**src/rtl/microwave_pkg.sv**
```systemverilog
// ---------------------------------------------------------------------------
// microwave_pkg : mode encodings, add-time constants and a saturating adder
// Rev 1.0 - initial release
// ---------------------------------------------------------------------------
`default_nettype none

package microwave_pkg;

  localparam int TIME_W = 13;

  // Shared with the DC motor controller; the encodings must not change.
  typedef enum logic [2:0] {
    MODE_IDLE   = 3'b000,
    MODE_SET    = 3'b001,
    MODE_RUN    = 3'b010,
    MODE_STOP   = 3'b011,
    MODE_FINISH = 3'b100
  } mode_e;

  localparam int ADD_SHORT = 10;
  localparam int ADD_LONG  = 60;
  localparam int QUICK_SEC = 30;

  function automatic logic [TIME_W-1:0] sat_add(input logic [TIME_W-1:0] a,
                                                input logic [TIME_W-1:0] n,
                                                input logic [TIME_W-1:0] lim);
    logic [TIME_W:0] s;
    s = {1'b0, a} + {1'b0, n};
    if (s > {1'b0, lim}) return lim;
    return s[TIME_W-1:0];
  endfunction

endpackage

`default_nettype wire

```
**src/rtl/microwave_cook_fsm_if.sv**
```systemverilog
// ---------------------------------------------------------------------------
// microwave_cook_fsm_if : button/door inputs and mode/display/buzzer outputs
// Rev 1.0 - initial release
// ---------------------------------------------------------------------------
`default_nettype none

interface microwave_cook_fsm_if;

  logic       btn_start;
  logic       btn_stop;
  logic       btn_add_10s;
  logic       btn_add_1m;
  logic       door_open;
  logic [2:0] mode;
  logic [6:0] remain_min;
  logic [5:0] remain_sec;
  logic       buzzer;
  logic       done;

  modport master (
    output btn_start, btn_stop, btn_add_10s, btn_add_1m, door_open,
    input  mode, remain_min, remain_sec, buzzer, done
  );

  modport slave (
    input  btn_start, btn_stop, btn_add_10s, btn_add_1m, door_open,
    output mode, remain_min, remain_sec, buzzer, done
  );

endinterface

`default_nettype wire

```
**src/rtl/microwave_cook_fsm_sec_tick_gen.sv**
```systemverilog
// ---------------------------------------------------------------------------
// sec_tick_gen : prescaler producing a one-cycle tick every CLK_HZ cycles
// Rev 1.0 - initial release
// ---------------------------------------------------------------------------
`default_nettype none

module sec_tick_gen #(
  parameter int CLK_HZ = 100_000_000
) (
  input  logic clk,
  input  logic reset_n,
  input  logic enable,
  input  logic clear,
  output logic tick
);

  localparam int              CNT_W = (CLK_HZ > 1) ? $clog2(CLK_HZ) : 1;
  localparam logic [CNT_W-1:0] TERM = CNT_W'(CLK_HZ - 1);

  logic [CNT_W-1:0] cnt_q, cnt_d;

  always_comb begin
    tick  = enable && !clear && (cnt_q == TERM);
    cnt_d = cnt_q;
    if (clear) begin
      cnt_d = '0;
    end else if (enable) begin
      cnt_d = tick ? '0 : cnt_q + CNT_W'(1);
    end
  end

  always_ff @(posedge clk) begin
    if (!reset_n) begin
      cnt_q <= '0;
    end else begin
      cnt_q <= cnt_d;
    end
  end

endmodule

`default_nettype wire

```
**src/rtl/microwave_cook_fsm.sv**
```systemverilog
// ---------------------------------------------------------------------------
// microwave_cook_fsm : cook-time entry, 1 s countdown, finish buzzer/done.
// Optional: MICROWAVE_QUICK_START_EN (start in IDLE loads 30 s and runs;
//           start in RUN adds 30 s).
// Rev 1.0 - initial release
// ---------------------------------------------------------------------------
`default_nettype none

module microwave_cook_fsm
  import microwave_pkg::*;
#(
  parameter int CLK_HZ   = 100_000_000,
  parameter int MAX_SEC  = 5999,
  parameter int BEEP_SEC = 3
) (
  input  logic                 clk,
  input  logic                 reset_n,
  microwave_cook_fsm_if.slave  bus
);

  localparam int               BEEP_W = (BEEP_SEC > 1) ? $clog2(BEEP_SEC) : 1;
  localparam logic [BEEP_W-1:0] BEEP_LAST = BEEP_W'(BEEP_SEC - 1);
  localparam logic [TIME_W-1:0] MAX_T   = TIME_W'(MAX_SEC);
  localparam logic [TIME_W-1:0] T_SHORT = TIME_W'(ADD_SHORT);
  localparam logic [TIME_W-1:0] T_LONG  = TIME_W'(ADD_LONG);
  localparam logic [TIME_W-1:0] T_QUICK = TIME_W'(QUICK_SEC);

  mode_e             mode_q, mode_d;
  logic [TIME_W-1:0] t_q, t_d;
  logic [BEEP_W-1:0] beep_q, beep_d;
  logic              buzzer_q, buzzer_d;
  logic              done_q, done_d;

  logic              w_tick;
  logic              w_tick_en;
  logic              w_tick_clr;
  logic              w_add;
  logic [TIME_W-1:0] w_add_n;
  logic              w_any_evt;
  logic [TIME_W-1:0] w_base;

  // The prescaler is shared: it times the RUN countdown and the FINISH beep.
  assign w_tick_en  = ((mode_q == MODE_RUN) && (t_q != '0)) || (mode_q == MODE_FINISH);
  assign w_tick_clr = (mode_q != MODE_RUN) && (mode_q != MODE_FINISH);

  sec_tick_gen #(
    .CLK_HZ (CLK_HZ)
  ) u_tick (
    .clk     (clk),
    .reset_n (reset_n),
    .enable  (w_tick_en),
    .clear   (w_tick_clr),
    .tick    (w_tick)
  );

  assign w_add     = bus.btn_add_1m || bus.btn_add_10s;
  assign w_add_n   = bus.btn_add_1m ? T_LONG : T_SHORT;
  assign w_any_evt = bus.door_open || bus.btn_start || bus.btn_stop || w_add;

  always_comb begin
    mode_d   = mode_q;
    t_d      = t_q;
    beep_d   = beep_q;
    buzzer_d = buzzer_q;
    done_d   = 1'b0;
    w_base   = t_q - (w_tick ? TIME_W'(1) : TIME_W'(0));

    unique case (mode_q)
      MODE_IDLE: begin
        if (bus.btn_stop) begin
          t_d = '0;
        end else if (bus.btn_start) begin
`ifdef MICROWAVE_QUICK_START_EN
          if (!bus.door_open && (t_q == '0)) begin
            t_d    = T_QUICK;
            mode_d = MODE_RUN;
          end
`endif
        end else if (w_add) begin
          t_d    = sat_add(t_q, w_add_n, MAX_T);
          mode_d = MODE_SET;
        end
      end

      MODE_SET: begin
        if (bus.btn_stop) begin
          t_d    = '0;
          mode_d = MODE_IDLE;
        end else if (bus.btn_start) begin
          if (!bus.door_open && (t_q != '0)) mode_d = MODE_RUN;
        end else if (w_add) begin
          t_d = sat_add(t_q, w_add_n, MAX_T);
        end
      end

      MODE_RUN: begin
        // Pausing takes precedence over a coincident tick: time is held.
        if (bus.door_open || bus.btn_stop) begin
          mode_d = MODE_STOP;
        end else begin
          t_d = w_base;
          if (bus.btn_start) begin
`ifdef MICROWAVE_QUICK_START_EN
            t_d = sat_add(w_base, T_QUICK, MAX_T);
`endif
          end else if (bus.btn_add_1m) begin
            t_d = sat_add(w_base, T_LONG, MAX_T);
          end
          if (t_d == '0) begin
            mode_d   = MODE_FINISH;
            done_d   = 1'b1;
            buzzer_d = 1'b1;
            beep_d   = '0;
          end
        end
      end

      MODE_STOP: begin
        if (bus.btn_stop) begin
          t_d    = '0;
          mode_d = MODE_IDLE;
        end else if (bus.btn_start) begin
          if (!bus.door_open && (t_q != '0)) mode_d = MODE_RUN;
        end else if (w_add) begin
          t_d = sat_add(t_q, w_add_n, MAX_T);
        end
      end

      MODE_FINISH: begin
        if (w_any_evt) begin
          mode_d   = MODE_IDLE;
          buzzer_d = 1'b0;
          beep_d   = '0;
        end else if (w_tick) begin
          if (beep_q == BEEP_LAST) begin
            mode_d   = MODE_IDLE;
            buzzer_d = 1'b0;
            beep_d   = '0;
          end else begin
            beep_d = beep_q + BEEP_W'(1);
          end
        end
      end

      default: begin
        mode_d   = MODE_IDLE;
        t_d      = '0;
        beep_d   = '0;
        buzzer_d = 1'b0;
      end
    endcase
  end

  always_ff @(posedge clk) begin
    if (!reset_n) begin
      mode_q   <= MODE_IDLE;
      t_q      <= '0;
      beep_q   <= '0;
      buzzer_q <= 1'b0;
      done_q   <= 1'b0;
    end else begin
      mode_q   <= mode_d;
      t_q      <= t_d;
      beep_q   <= beep_d;
      buzzer_q <= buzzer_d;
      done_q   <= done_d;
    end
  end

  assign bus.mode       = mode_q;
  assign bus.remain_min = 7'(t_q / TIME_W'(60));
  assign bus.remain_sec = 6'(t_q % TIME_W'(60));
  assign bus.buzzer     = buzzer_q;
  assign bus.done       = done_q;

endmodule

`default_nettype wire

```
**src/flat_wrapper.sv**
```systemverilog
// flat-port wrapper written by rule: the top's interface ports become plain ports
module microwave_cook_fsm_flat import microwave_pkg::*;
#(
  parameter int CLK_HZ   = 100_000_000,
  parameter int MAX_SEC  = 5999,
  parameter int BEEP_SEC = 3
)
  (clk, reset_n, bus_btn_start, bus_btn_stop, bus_btn_add_10s, bus_btn_add_1m, bus_door_open, bus_mode, bus_remain_min, bus_remain_sec, bus_buzzer, bus_done);
  microwave_cook_fsm_if bus_i ();
  input  logic clk;
  input  logic reset_n;
  input wire logic [$bits(bus_i.btn_start)-1:0] bus_btn_start;
  input wire logic [$bits(bus_i.btn_stop)-1:0] bus_btn_stop;
  input wire logic [$bits(bus_i.btn_add_10s)-1:0] bus_btn_add_10s;
  input wire logic [$bits(bus_i.btn_add_1m)-1:0] bus_btn_add_1m;
  input wire logic [$bits(bus_i.door_open)-1:0] bus_door_open;
  output wire logic [$bits(bus_i.mode)-1:0] bus_mode;
  output wire logic [$bits(bus_i.remain_min)-1:0] bus_remain_min;
  output wire logic [$bits(bus_i.remain_sec)-1:0] bus_remain_sec;
  output wire logic [$bits(bus_i.buzzer)-1:0] bus_buzzer;
  output wire logic [$bits(bus_i.done)-1:0] bus_done;
  assign bus_i.btn_start = bus_btn_start;
  assign bus_i.btn_stop = bus_btn_stop;
  assign bus_i.btn_add_10s = bus_btn_add_10s;
  assign bus_i.btn_add_1m = bus_btn_add_1m;
  assign bus_i.door_open = bus_door_open;
  assign bus_mode = bus_i.mode;
  assign bus_remain_min = bus_i.remain_min;
  assign bus_remain_sec = bus_i.remain_sec;
  assign bus_buzzer = bus_i.buzzer;
  assign bus_done = bus_i.done;
  microwave_cook_fsm #(.CLK_HZ(CLK_HZ), .MAX_SEC(MAX_SEC), .BEEP_SEC(BEEP_SEC)) u_core (.clk(clk), .reset_n(reset_n), .bus(bus_i));
endmodule
```
**config.mk**
```make
export PLATFORM = asap7
export DESIGN_NAME = microwave_cook_fsm_flat
export DESIGN_NICKNAME = d
export VERILOG_FILES = /design/src/rtl/microwave_pkg.sv /design/src/rtl/microwave_cook_fsm_if.sv /design/src/rtl/microwave_cook_fsm_sec_tick_gen.sv /design/src/rtl/microwave_cook_fsm.sv /design/src/flat_wrapper.sv
export SDC_FILE = /design/constraint.sdc
export NUM_CORES = 1
export LEC_CHECK = 0
export BUFFER_PORTS_ARGS = -buffer_cell BUFx2_ASAP7_75t_R
export CAP_MARGIN = 20
export CORE_ASPECT_RATIO = 0.6
export CORE_MARGIN = 1
export CORE_UTILIZATION = 42
export CORNER = WC
export CTS_BUF_LIST = BUFx4_ASAP7_75t_R BUFx8_ASAP7_75t_R
export CTS_CLUSTER_SIZE = 10
export DETAILED_ROUTE_END_ITERATION = 10
export GPL_TIMING_DRIVEN = 0
export PLACE_DENSITY = 0.65
export SYNTH_ARGS = -nofsm -noshare
export SYNTH_HDL_FRONTEND = slang
export SYNTH_HIERARCHICAL = 1
export SYNTH_MINIMUM_KEEP_SIZE = 0
export SYNTH_SLANG_ARGS = --single-unit
```
**constraint.sdc**
```tcl
# times in ps, capacitances in fF
create_clock -name clk -period 1245 [get_ports clk]
set_input_delay 124.5 -clock clk [delete_from_list [all_inputs] [get_ports clk]]
set_output_delay 124.5 -clock clk [all_outputs]
set_load 2 [all_outputs]
```
# --- After elaboration in Yosys (flattened, before gate mapping) ---
# Index checks and enable logic that the tools add are counted.
word_totals:
  out_inout_bits: 18
  reg_bits: 47
  input_bits: 7
  elab_cells: 128
op_classes:
  n_bitwise: 4
  reduce_logical: 24
  n_mux: 61
  magnitude_cmp: 2
  div_mod_pow: 2
  eq_ne: 24
  addsub: 5
ops:
  columns: ["operator", "n"]
  rows:
  - ["$mux 13", 20]
  - ["$pmux 13 s5", 1]
  - ["$mux 3", 11]
  - ["$gt 14x13->1 const B", 2]
  - ["$add 27x1->27 const B", 1]
  - ["$eq 27x27->1 const B", 1]
  - ["$mux 27", 1]
  - ["$mux 1", 19]
  - ["$reduce_and 8->1", 2]
  - ["$ne 3x2->1 const B", 5]
  - ["$ne 3x3->1 const B", 5]
  - ["$add 13x13->14", 1]
  - ["$add 13x6->14 const B", 1]
  - ["$div 13x6->13 const B", 1]
  - ["$logic_not 13->1", 1]
  - ["$mod 13x6->13 const B", 1]
  - ["$reduce_bool 13->1", 1]
  - ["$sub 13x13->13", 1]
  - ["$pmux 3 s4", 1]
  - ["$mux 2", 5]
  - ["$ne 3x1->1 const B", 3]
  - ["$ne 2x2->1 const B", 4]
  - ["$eq 3x2->1 const B", 2]
  - ["$logic_or 1x1->1", 6]
  - ["other kinds (16)", 26]

# --- Longest topological paths before layout ---
# Gate-level depths: netlist (run 1).
logic_depth:
  depth_word: 23
  mapped_depth: 23
  depth_no_buf: 21

# --- By module ---
# The synthesis (run 1) kept the hierarchy.
modules_own_cells:
  columns: ["mod", "seq_area_each_um2", "area_per_inst_um2", "cells_per_inst", "instances"]
  rows:
  - ["microwave_cook_fsm", 5.832, 46.802, 418, 1]
  - ["sec_tick_gen", 7.873, 20.018, 145, 1]

# --- Least setup slack after synthesis (run 1) ---
# No wires, ideal clock.
synth_path:
  path_kind: "reg-to-reg"
  start: "reg u_core.t_q[7]"
  end: "reg u_core.beep_q[0]"
  setup_time_ps: 28.3
  setup_slack_ps: 120.2
  arrival_time_ps: 1096.5
  stages_incl_launch_ff: 24
  required_time_ps: 1216.7
  path_cell_list: "DFFHQNx1 -> BUFx6f -> BUFx3 -> AND4x1 -> AND5x1 -> AND4x1 -> INVx1 -> AO21x1 -> INVx2 -> OR5x1 -> NOR2x1 -> AND5x1 -> AND4x1 -> XNOR2x2 -> AND3x1 -> AO211x2 -> AO21x1 -> OA22x2 -> NOR2x1 -> AND4x1 -> AND3x1 -> AO21x2 -> AND4x1 -> OA21x2"
synth_between:
  elab_chain_len: 22
synth_lines:
  columns: ["item", "line", "rtl"]
  rows:
  - ["start: declaration", "microwave_cook_fsm.sv:29", "logic [TIME_W-1:0] t_q, t_d;"]
  - ["start signal: assignment", "microwave_cook_fsm.sv:163", "t_q <= t_d;"]
  - ["$reduce_bool 13->1 *", "microwave_cook_fsm.sv:43", "assign w_tick_en = ((mode_q == MODE_RUN) && (t_q != '0)) || (mode_q == MODE_FINISH);"]
  - ["$logic_and 1x1->1 *", "microwave_cook_fsm.sv:43", null]
  - ["$logic_or 1x1->1 *", "microwave_cook_fsm.sv:43", null]
  - ["named net u_core.w_tick_en", "microwave_cook_fsm.sv:35", "logic w_tick_en;"]
  - ["$logic_and 1x1->1 * (2 in series)", "microwave_cook_fsm_sec_tick_gen.sv:23", "tick = enable && !clear && (cnt_q == TERM);"]
  - ["named net u_core.w_tick", "microwave_cook_fsm.sv:34", "logic w_tick;"]
  - ["$mux 1", "microwave_cook_fsm.sv:66", "w_base = t_q - (w_tick ? TIME_W'(1) : TIME_W'(0));"]
  - ["$sub 13x13->13", "microwave_cook_fsm.sv:66", null]
  - ["[... 7 more ...]", null, null]
  - ["$mux 13", "microwave_pkg.sv:30", "return s[TIME_W-1:0];"]
  - ["$mux 13", "microwave_cook_fsm.sv:106", "end else if (bus.btn_add_1m) begin"]
  - ["$mux 13", "microwave_cook_fsm.sv:102", "if (bus.btn_start) begin"]
  - ["$mux 13", "microwave_cook_fsm.sv:98", "if (bus.door_open || bus.btn_stop) begin"]
  - ["$mux 13", "microwave_cook_fsm.sv:68", "unique case (mode_q)"]
  - ["$logic_not 13->1", "microwave_cook_fsm.sv:109", "if (t_d == '0) begin"]
  - ["$ne 2x2->1 (no source line)", null, null]
  - ["$reduce_and 4->1 (no source line) *", null, null]
  - ["end signal: assignment", "microwave_cook_fsm.sv:164", "beep_q <= beep_d;"]
  - ["end: declaration", "microwave_cook_fsm.sv:30", "logic [BEEP_W-1:0] beep_q, beep_d;"]
# The timed path passes the listed nets; every way through them passes the cells marked *. The select of a mux whose other input is x is not followed.
# A chain may end at the register's enable or synchronous reset.

# --- Worst setup path in the final report (run 1) ---
# Same ends and word-level chain as after synthesis.

==> flow_summary.ini, run 1 <==
[floorplan]
die_w_um = 18.3
row_count = 35
core-area_um2 = 154
io_pins = 25
dieHeight_um = 11.8
die-area_um2 = 215
start_util_pct = 43.5

[clocking]
clock_latency_ps = 84
root_buffer = BUFx4
h-tree-depth = 2
cts_tree = done
numCtsBuffers = 5
clk_path_buf_depth = 2
clock_sinks = 47
ctsHoldBuffers = 0
path_clk_slew_ps = 43

[routing]
detail_route.wl_per_cell_um = 2.18
m4WireLength_um = 166
viasPerCell = 7.88
drtPass1Iterations = 4
drcViolationCount = 0
totalWireLength_um = 1450
wl_m2_um = 681
drt_iter0_drc = 160
detail-route-antenna-nets = 0
vias = 5232
wl_m3_um = 584

[sta]
rsz0062_at_grt = no
final_hold_viol_count = 0
fmax_ghz = 0.822
tns_ps = 0
fin_crit_ps = 1216
finClkSkew_ps = 6.75
relSlewSlack_pct = 67.0
fin_crit_sh_pct = 97.7
setup_viol = 0
tightest_slew_ps = 106
maxSlewViolCount = 0

[final_layout]
multiInputGateArea_um2 = 47.8
fin_cells = 664
nets = 603
register_area_um2 = 13.7
area_growth_pct = 7.05
nFillCells = 785
drive_gt1_share_pct = 40.9
n_antenna_cell = 0

[pwr]
power_frac_comb_pct = 70.4
internal-power_uw = 120
netSwitchingFraction_pct = 44.0
irDropWorstVdd_mv = 1.42
leakage_nw = 942
power.density_nw_per_um2 = 3020
p_sw_uw = 95.1
power_frac_clock_pct = 8.4
total_power_uw = 216
pwr-share-seq_pct = 21.2

[job]
drv_cap = 0

[setup_path]
crit_type = register to register
r2r-end = u_core/beep_q[0]$_SDFFE_PN0P_
timing.rr.start = u_core/t_q[7]$_SDFFE_PN0P_
crit_buf_inv = 4
crit_path_start_kind = register
cp_cell_sequence = BUFx6f > BUFx3 > AND4x2 > AND5x1 > AND4x1 > INVx1 > AO21x1 > INVx2 > OR5x1 > NOR2x2 > AND5x2 > AO21x1 > OA211x2 > AND3x1 > AO211x2 > AO21x1 > OA22x2 > NOR2x1 > AND4x1 > AND3x1 > AO21x2 > AND4x1 > OA21x2
crit_slowest_cell = DFFHQNx1
end_kind = register
required_ps = 1310
reg2regPathDepth = 23
arrival_ps = 1281
reg2reg_slack_ps = 29
critical-path-max-stage-delay_ps = 88
cp_max_fo = 10
cpLargestDelayFamily = simple AND/OR/NAND/NOR gates

[yosys]
syn_nets = 572
yosysSeqAreaShare_pct = 20.5
syn_area_um2 = 66.8
synthArstFlopShare_pct = 0
yosys-top-cells-area = DFFHQNx1 21%, XNOR2x2 6.2%, AO21x1 5.2%, OR3x1 5.2%, NAND2x1 4.5%
synthCells = 563
yosys.area.top_type = DFFHQNx1
synthTopCellsByCount = 47 x DFFHQNx1, 40 x AO21x1, 40 x OR3x1
synthFlopType = DFFHQNx1
ys_warn_count = 34
ys_ff_latch = 47
synthMostInstantiatedCell = DFFHQNx1
yosys.area.top_type_share_pct = 20.5
synth.distinct_cells = 52
avgSynthCellArea_um2 = 0.119

[placed_design]
hpwl_um = 1160
post-place-cells = 657
io_buffers = 24
gp_congestion = 0.570

[worst_hold_path]
hold_depth = 3
min_path_type = input pin to register
hold_path.startpoint = bus_door_open
min_to = u_core/bus.done$_SDFF_PP0_

[global_routing]
grt.total_usage_pct = 8.13
grt_pass1_vias = 4717
grt_max_degree = 15
grt_pass1_wl_um = 2300
grt-ovfl-total = 0

[outcome]
status = finished clean
-- worst max path at each step --
stage | from | end | slack, ps | cells after the start
floorplan | u_core/t_q[7]$_SDFFE_PN0P_ | u_core/beep_q[0]$_SDFFE_PN0P_ | 120 | 23
detailed placement | u_core/t_q[7]$_SDFFE_PN0P_ | u_core/beep_q[0]$_SDFFE_PN0P_ | 4 | 23
finish | u_core/t_q[7]$_SDFFE_PN0P_ | u_core/beep_q[0]$_SDFFE_PN0P_ | 29 | 23
CTS | u_core/t_q[7]$_SDFFE_PN0P_ | u_core/beep_q[1]$_SDFFE_PN0P_ | 13 | 23
global placement | u_core/t_q[7]$_SDFFE_PN0P_ | u_core/beep_q[0]$_SDFFE_PN0P_ | 16 | 23
global route | u_core/t_q[7]$_SDFFE_PN0P_ | u_core/beep_q[0]$_SDFFE_PN0P_ | 8 | 23
-- flip-flops by register name, indices dropped and copies added (netlist names) --
| register | cells |
|---|---|
| u_core/bus.buzzer | 1 |
| u_core/beep_q | 2 |
| u_core/t_q | 13 |
| u_core/bus.done | 1 |
| u_core/bus.mode | 3 |
| u_core/u_tick/cnt_q | 27 |
-- area by class of cell --
| cell class | count | area share [%] |
|---|---|---|
| timing repair buffer | 24 | 2.45 |
| sequential | 47 | 19.2 |
| multi-input combinational | 433 | 66.8 |
| clock buffer | 5 | 0.713 |
| tap | 70 | 2.85 |
| inverter | 42 | 2.67 |
| buffer | 41 | 5.10 |
| clock inverter | 2 | 0.224 |
-- repair_timing --
item                                    CTS  global route
endpoints found under the setup margin    2             3
pin swaps                                 0             1
gates resized for setup                   1             2
gates cloned                              0             0
setup buffers                             0             0
-- metal layers --
metal  vias up  GRT usage, %  share of wire, %
M2        2850          22.2                47
M6           0             0                 0
M1        2034             -                 -
M7           -             0                 0
M3         330          13.6                40
M5           0         0.853              0.90
M4          18          2.88                11
-- placed cells by master (no fill, tap or decap), types with 20 or more instances in the layout --
cell type	Yosys	layout
OA21x2	23	23
OR3x1	40	40
OAI21x1	20	20
AND2x2	32	32
DFFHQNx1	47	47
BUFx2	30	54
AO21x1	40	40
AND3x1	31	31
INVx1	38	38
NAND2x1	34	34
NOR2x1	27	26
OA211x2	20	20
XNOR2x2	26	26
-- worst reg2reg max path: stages (launching register included) --
cell,delay (ps)
DFFHQNx1,88
BUFx6f,35
BUFx3,49
AND4x2,79
AND5x1,71
AND4x1,59
INVx1,18
AO21x1,35
INVx2,29
OR5x1,56
NOR2x2,39
AND5x2,61
AO21x1,44
OA211x2,68
AND3x1,43
AO211x2,44
AO21x1,55
OA22x2,60
NOR2x1,19
AND4x1,46
AND3x1,56
AO21x2,59
AND4x1,51
OA21x2,33
-- power groups by stage --
stage | combinational [mW] | sequential (mW) | clock [mW]
after global routing | 0.159 | 0.0463 | 0.0194
after floorplan | 0.129 | 0.0468 | 0
final | 0.152 | 0.0459 | 0.0181
after global placement | 0.150 | 0.0475 | 0
after CTS | 0.152 | 0.0460 | 0.0184
after detailed placement | 0.151 | 0.0476 | 0
-- stage by stage --
step | hold slack [ps] | utilization, % | setup slack [ps] | cell area, um2
after CTS | 86.9 | 46.5 | 13.1 | 71.5
after global placement | 93.7 | 46.0 | 16.2 | 70.6
after global routing | 87.8 | 46.6 | 8.17 | 71.5
final | 87.9 | 46.6 | 28.9 | 71.5
after detailed placement | 94.9 | 46.0 | 4.38 | 70.6
after floorplan | 86.8 | - | 120 | 66.8
-- cell families (layout without fill, tap and decap cells) --
group                      count (synthesis)  after routing  synth area share, %
AOI/OAI and AO/OA                        147            147                 25.5
DFF                                       47             47                 20.5
buffers and inverters                     83            114                 8.31
and+or+nand+nor                          239            239                 34.3
adders and majority gates                  5              5                 1.20
xor gates and xnor gates                  42             42                 10.2
Note: power is estimated with default switching activity, not from simulation.
==> inputs of run 2 (changes only) <==
--- a/config.mk
+++ b/config.mk
@@ -15,7 +15,8 @@
 export CTS_CLUSTER_SIZE = 10
 export DETAILED_ROUTE_END_ITERATION = 10
 export GPL_TIMING_DRIVEN = 0
-export PLACE_DENSITY = 0.65
+export PLACE_DENSITY = 0.6
+export RECOVER_POWER = 25
 export SYNTH_ARGS = -nofsm -noshare
 export SYNTH_HDL_FRONTEND = slang
 export SYNTH_HIERARCHICAL = 1
==> flow_summary.ini, run 2 (synthesis results as in run 1) <==
[outcome]
status = finished clean

[worst_hold_path]
hold_path.startpoint = bus_door_open
min_path_type = input pin to register

[setup_path]
end_kind = register
crit_path_start_kind = register
required_ps = 1312
critical-path-max-stage-delay_ps = 87
cp_cell_sequence = BUFx6f > BUFx3 > AND4x2 > AND5x1 > AND4x1 > INVx1 > AO21x1 > INVx2 > OR5x1 > NOR2x2 > AND5x2 > AO21x1 > OA211x2 > AND3x1 > AO211x2 > AO21x1 > OA22x2 > NOR2x1 > AND4x1 > AND3x1 > AO21x2 > AND4x1 > OA21x2
cp-startpoint = u_core/t_q[7]$_SDFFE_PN0P_
crit_type = register to register
crit_buf_inv = 4
crit_slowest_cell = DFFHQNx1
cpLargestDelayFamily = simple AND/OR/NAND/NOR gates
arrival_ps = 1279
cp_max_fo = 10
timing.rr.start = u_core/t_q[7]$_SDFFE_PN0P_

[clocking]
root_buffer = BUFx4
ctsHoldBuffers = 0
clk_path_buf_depth = 2
cts_tree = done
clock_latency_ps = 86
numCtsBuffers = 5
clock_sinks = 47
h-tree-depth = 2
path_clk_slew_ps = 45

[sta]
fin_crit_sh_pct = 97.4
fmax_ghz = 0.825
fin_crit_ps = 1213
maxSlewViolCount = 0
relSlewSlack_pct = 67.3
tns_ps = 0
final_hold_viol_count = 0
rsz0062_at_grt = no
setup_viol = 0
tightest_slew_ps = 105
finClkSkew_ps = 6.51

[final_layout]
largest_reg_flops = 27
multiInputGateArea_um2 = 47.8
nFillCells = 797
drive_gt1_share_pct = 41.1
nets = 604
area_growth_pct = 7.31
mostFrequentLayoutCells = 56 x BUFx2, 47 x DFFHQNx1, 40 x OR3x1, 40 x AO21x1, 38 x INVx1
fin_util_pct = 46.7
register_area_um2 = 13.7
n_antenna_cell = 0
final_common_cell = BUFx2
top_register = u_core/u_tick/cnt_q

[job]
drv_cap = 0

[floorplan]
die_w_um = 18.3
row_count = 35
start_util_pct = 43.5
dieHeight_um = 11.8
die-area_um2 = 215
io_pins = 25
core-area_um2 = 154

[routing]
wl_m3_um = 578
vias = 5270
totalWireLength_um = 1460
drcViolationCount = 0
m4WireLength_um = 146
viasPerCell = 7.91
detail-route-antenna-nets = 0
detail_route.wl_per_cell_um = 2.19
drtPass1Iterations = 4
drt_iter0_drc = 135
wl_m2_um = 718

[global_routing]
grt_max_degree = 16
grtUsagem2_pct = 23.3
grt_pass1_wl_um = 2310
grt-ovfl-total = 0
gr-max-usage-layer = M2
grt_pass1_vias = 4640
grtUsagem3_pct = 13.5
use_m4_pct = 2.00
grt.total_usage_pct = 8.18

[pwr]
leakage_nw = 945
irDropWorstVdd_mv = 1.65
power.density_nw_per_um2 = 3050

[placed_design]
hpwl_um = 1170
gp_congestion = 0.608
io_buffers = 24
run 2: cell type report:
type                       instances  area share, %
timing repair buffer              25           2.54
buffer                            41           4.94
inverter                          42           2.66
multi-input combinational        433           66.7
sequential                        47           19.1
clock buffer                       6          0.956
tap                               70           2.85
clock inverter                     2          0.264
run 2: worst paths after layout:
kind,depth (start not counted),to,slack [ps]
setup / recovery,23,u_core/beep_q[1]$_SDFFE_PN0P_,32
hold / removal,3,u_core/bus.done$_SDFF_PP0_,86
setup reg to reg,23,u_core/beep_q[1]$_SDFFE_PN0P_,32
hold reg to reg,1,u_core/u_tick/cnt_q[7]$_SDFFE_PP0P_,99
run 2: power by group:
| group | total (mW) | switching, mW | internal [mW] | leakage, nW |
|---|---|---|---|---|
| clock network | 0.0212 | 0.0126 | 0.00860 | 14.7 |
| registers | 0.0456 | 0.00374 | 0.0418 | 121 |
| logic | 0.152 | 0.0791 | 0.0717 | 809 |
run 2: what timing repair did:
item | in CTS | in global routing
setup endpoints to repair | 2 | 3
resized for setup | 1 | 3
setup buffers | 0 | 1
pin swaps | 0 | 4
run 2: per-layer routing:
layer	up-vias	part of all wire [%]
M2	2883	49
M4	23	10
M7	-	0
M1	2037	-
M6	0	0.068
M3	325	40
M5	2	1.2
run 2: worst min-delay path: cells and delay by family:
kind | cells | cell delay [ps]
buffers and inverters | 1 | 23
and+or+nand+nor | 2 | 51
run 2: stage by stage:
stage / power [mW] / cells / area, um2 / hold WS (ps) / setup WS (ps)
CTS: 0.219 / 665 / 71.7 / 85.0 / 12.5
global placement: 0.197 / 657 / 70.6 / 92.8 / 4.97
detailed placement: 0.198 / 657 / 70.6 / 97.1 / 3.17
floorplan: 0.176 / 563 / 66.8 / 86.8 / 120
finish: 0.218 / 666 / 71.7 / 86.2 / 32.4
global route: 0.227 / 666 / 71.7 / 86.0 / 1.95
==> inputs of run 3 (changes only) <==
==> constraint.sdc (replaced) <==
# times in ps, capacitances in fF
create_clock -name clk -period 1350 [get_ports clk]
set_input_delay 135 -clock clk [delete_from_list [all_inputs] [get_ports clk]]
set_output_delay 135 -clock clk [all_outputs]
set_load 2 [all_outputs]
==> flow_summary.ini, run 3 (synthesis results as in run 1) <==
[sta]
maxSlewViolCount = 0
relSlewSlack_pct = 59.7
tns_ps = 0
rsz0062_at_grt = no
setup_viol = 0
finClkSkew_ps = 6.26
tightest_slew_ps = 129
final_hold_viol_count = 0
fin_crit_ps = 1273
fin_crit_sh_pct = 94.3
fmax_ghz = 0.785

[final_layout]
nFillCells = 801
top_register = u_core/u_tick/cnt_q
drive_gt1_share_pct = 40.5
fin_cells = 665
area_growth_pct = 6.79
mostFrequentLayoutCells = 57 x BUFx2, 47 x DFFHQNx1, 40 x OR3x1, 40 x AO21x1, 38 x INVx1
largest_reg_flops = 27
final_common_cell = BUFx2
nets = 603
n_antenna_cell = 0

[setup_path]
cp_max_fo = 10
crit_type = register to register
arrival_ps = 1340
required_ps = 1417
end_kind = register
crit_path_start_kind = register

[routing]
vias = 5242
drtPass1Iterations = 4
detail-route-antenna-nets = 0
viasPerCell = 7.88
totalWireLength_um = 1460
detail_route.wl_per_cell_um = 2.20
drt_iter0_drc = 136
drcViolationCount = 0

[placed_design]
post-place-cells = 657
gp_congestion = 0.608
io_buffers = 24
hpwl_um = 1170

[pwr]
leakage_nw = 940
power.density_nw_per_um2 = 2820
irDropWorstVdd_mv = 1.52

[job]
drv_cap = 0

[global_routing]
grt_pass1_wl_um = 2310
grt_pass1_vias = 4628
grt-ovfl-total = 0
grt_max_degree = 16
grt.total_usage_pct = 8.18

[floorplan]
row_count = 35
start_util_pct = 43.5
die-area_um2 = 215
die_w_um = 18.3
dieHeight_um = 11.8
io_pins = 25
core-area_um2 = 154

[clocking]
clock_sinks = 47
root_buffer = BUFx4
path_clk_slew_ps = 45
h-tree-depth = 2
clock_latency_ps = 86
numCtsBuffers = 5
ctsResizeCount = 0
ctsHoldBuffers = 0
clk_path_buf_depth = 2
cts_tree = done
cts_setup_buffers = 0

[worst_hold_path]
min_path_type = input pin to register

[outcome]
status = finished clean
[run 3: cell types whose count changed in the layout (fill, tap and decap cells not counted), sizes merged]
cell / previous run / this run
BUF: 72 / 71
[run 3: path summary, 6_finish.rpt]
path	to	slack [ps]	depth (start not counted)	start
max	u_core/beep_q[1]$_SDFFE_PN0P_	77	23	u_core/t_q[7]$_SDFFE_PN0P_
min	u_core/bus.done$_SDFF_PP0_	97	3	bus_door_open
min reg2reg	u_core/u_tick/cnt_q[7]$_SDFFE_PP0P_	98	1	u_core/u_tick/cnt_q[7]$_SDFFE_PP0P_
max reg2reg	u_core/beep_q[1]$_SDFFE_PN0P_	77	23	u_core/t_q[7]$_SDFFE_PN0P_
[run 3: routing by layer]
| layer | routed length [um] | track usage (%) | vias up |
|---|---|---|---|
| M4 | 155 | 2.00 | 16 |
| M2 | 711 | 23.3 | 2885 |
| M7 | 0 | 0 | - |
| M1 | - | - | 2035 |
| M6 | 0 | 0 | 0 |
| M5 | 17 | 1.03 | 0 |
| M3 | 577 | 13.4 | 306 |
[run 3: cell type report]
type	instances	area (um2)	area share, %
Tap cell	70	2.04	2.86
Clock buffer	6	0.685	0.960
Sequential cell	47	13.7	19.2
Clock inverter	2	0.190	0.266
Buffer	41	3.51	4.92
Timing Repair Buffer	24	1.75	2.45
Inverter	42	1.91	2.68
Multi-Input combinational cell	433	47.6	66.7
[run 3: per-stage QoR]
| stage | util [%] | setup slack [ps] | hold slack, ps | area [um2] | power [mW] |
|---|---|---|---|---|---|
| after CTS | 46.5 | 101 | 95.5 | 71.5 | 0.202 |
| after floorplan | - | 225 | 86.8 | 66.8 | 0.162 |
| after global routing | 46.5 | 37.1 | 96.5 | 71.4 | 0.209 |
| final | 46.5 | 76.5 | 97.2 | 71.4 | 0.201 |
| after detailed placement | 46.0 | 108 | 97.1 | 70.6 | 0.183 |
| after global placement | 46.0 | 110 | 92.8 | 70.6 | 0.182 |
[run 3: worst max-delay path: stages, from the launching register on]
cell	delay, ps
DFFHQNx1	88
BUFx6f	37
BUFx2	54
AND4x1	58
AND5x1	54
AND4x1	35
INVx1	16
AO21x1	31
INVx2	25
OR5x1	77
NOR2x1	51
AND5x1	116
AND4x1	71
XNOR2x2	66
AND3x1	40
AO211x2	43
AO21x1	56
OA22x2	62
NOR2x1	19
AND4x1	46
AND3x1	56
AO21x2	57
AND4x1	50
OA21x2	33
[run 3: power breakdown]
part	total (mW)	leakage, nW	internal [mW]	switching, mW
combinational	0.139	804	0.0658	0.0727
clock	0.0195	14.7	0.00793	0.0115
sequential	0.0421	121	0.0385	0.00344
total	0.201	940	0.112	0.0877
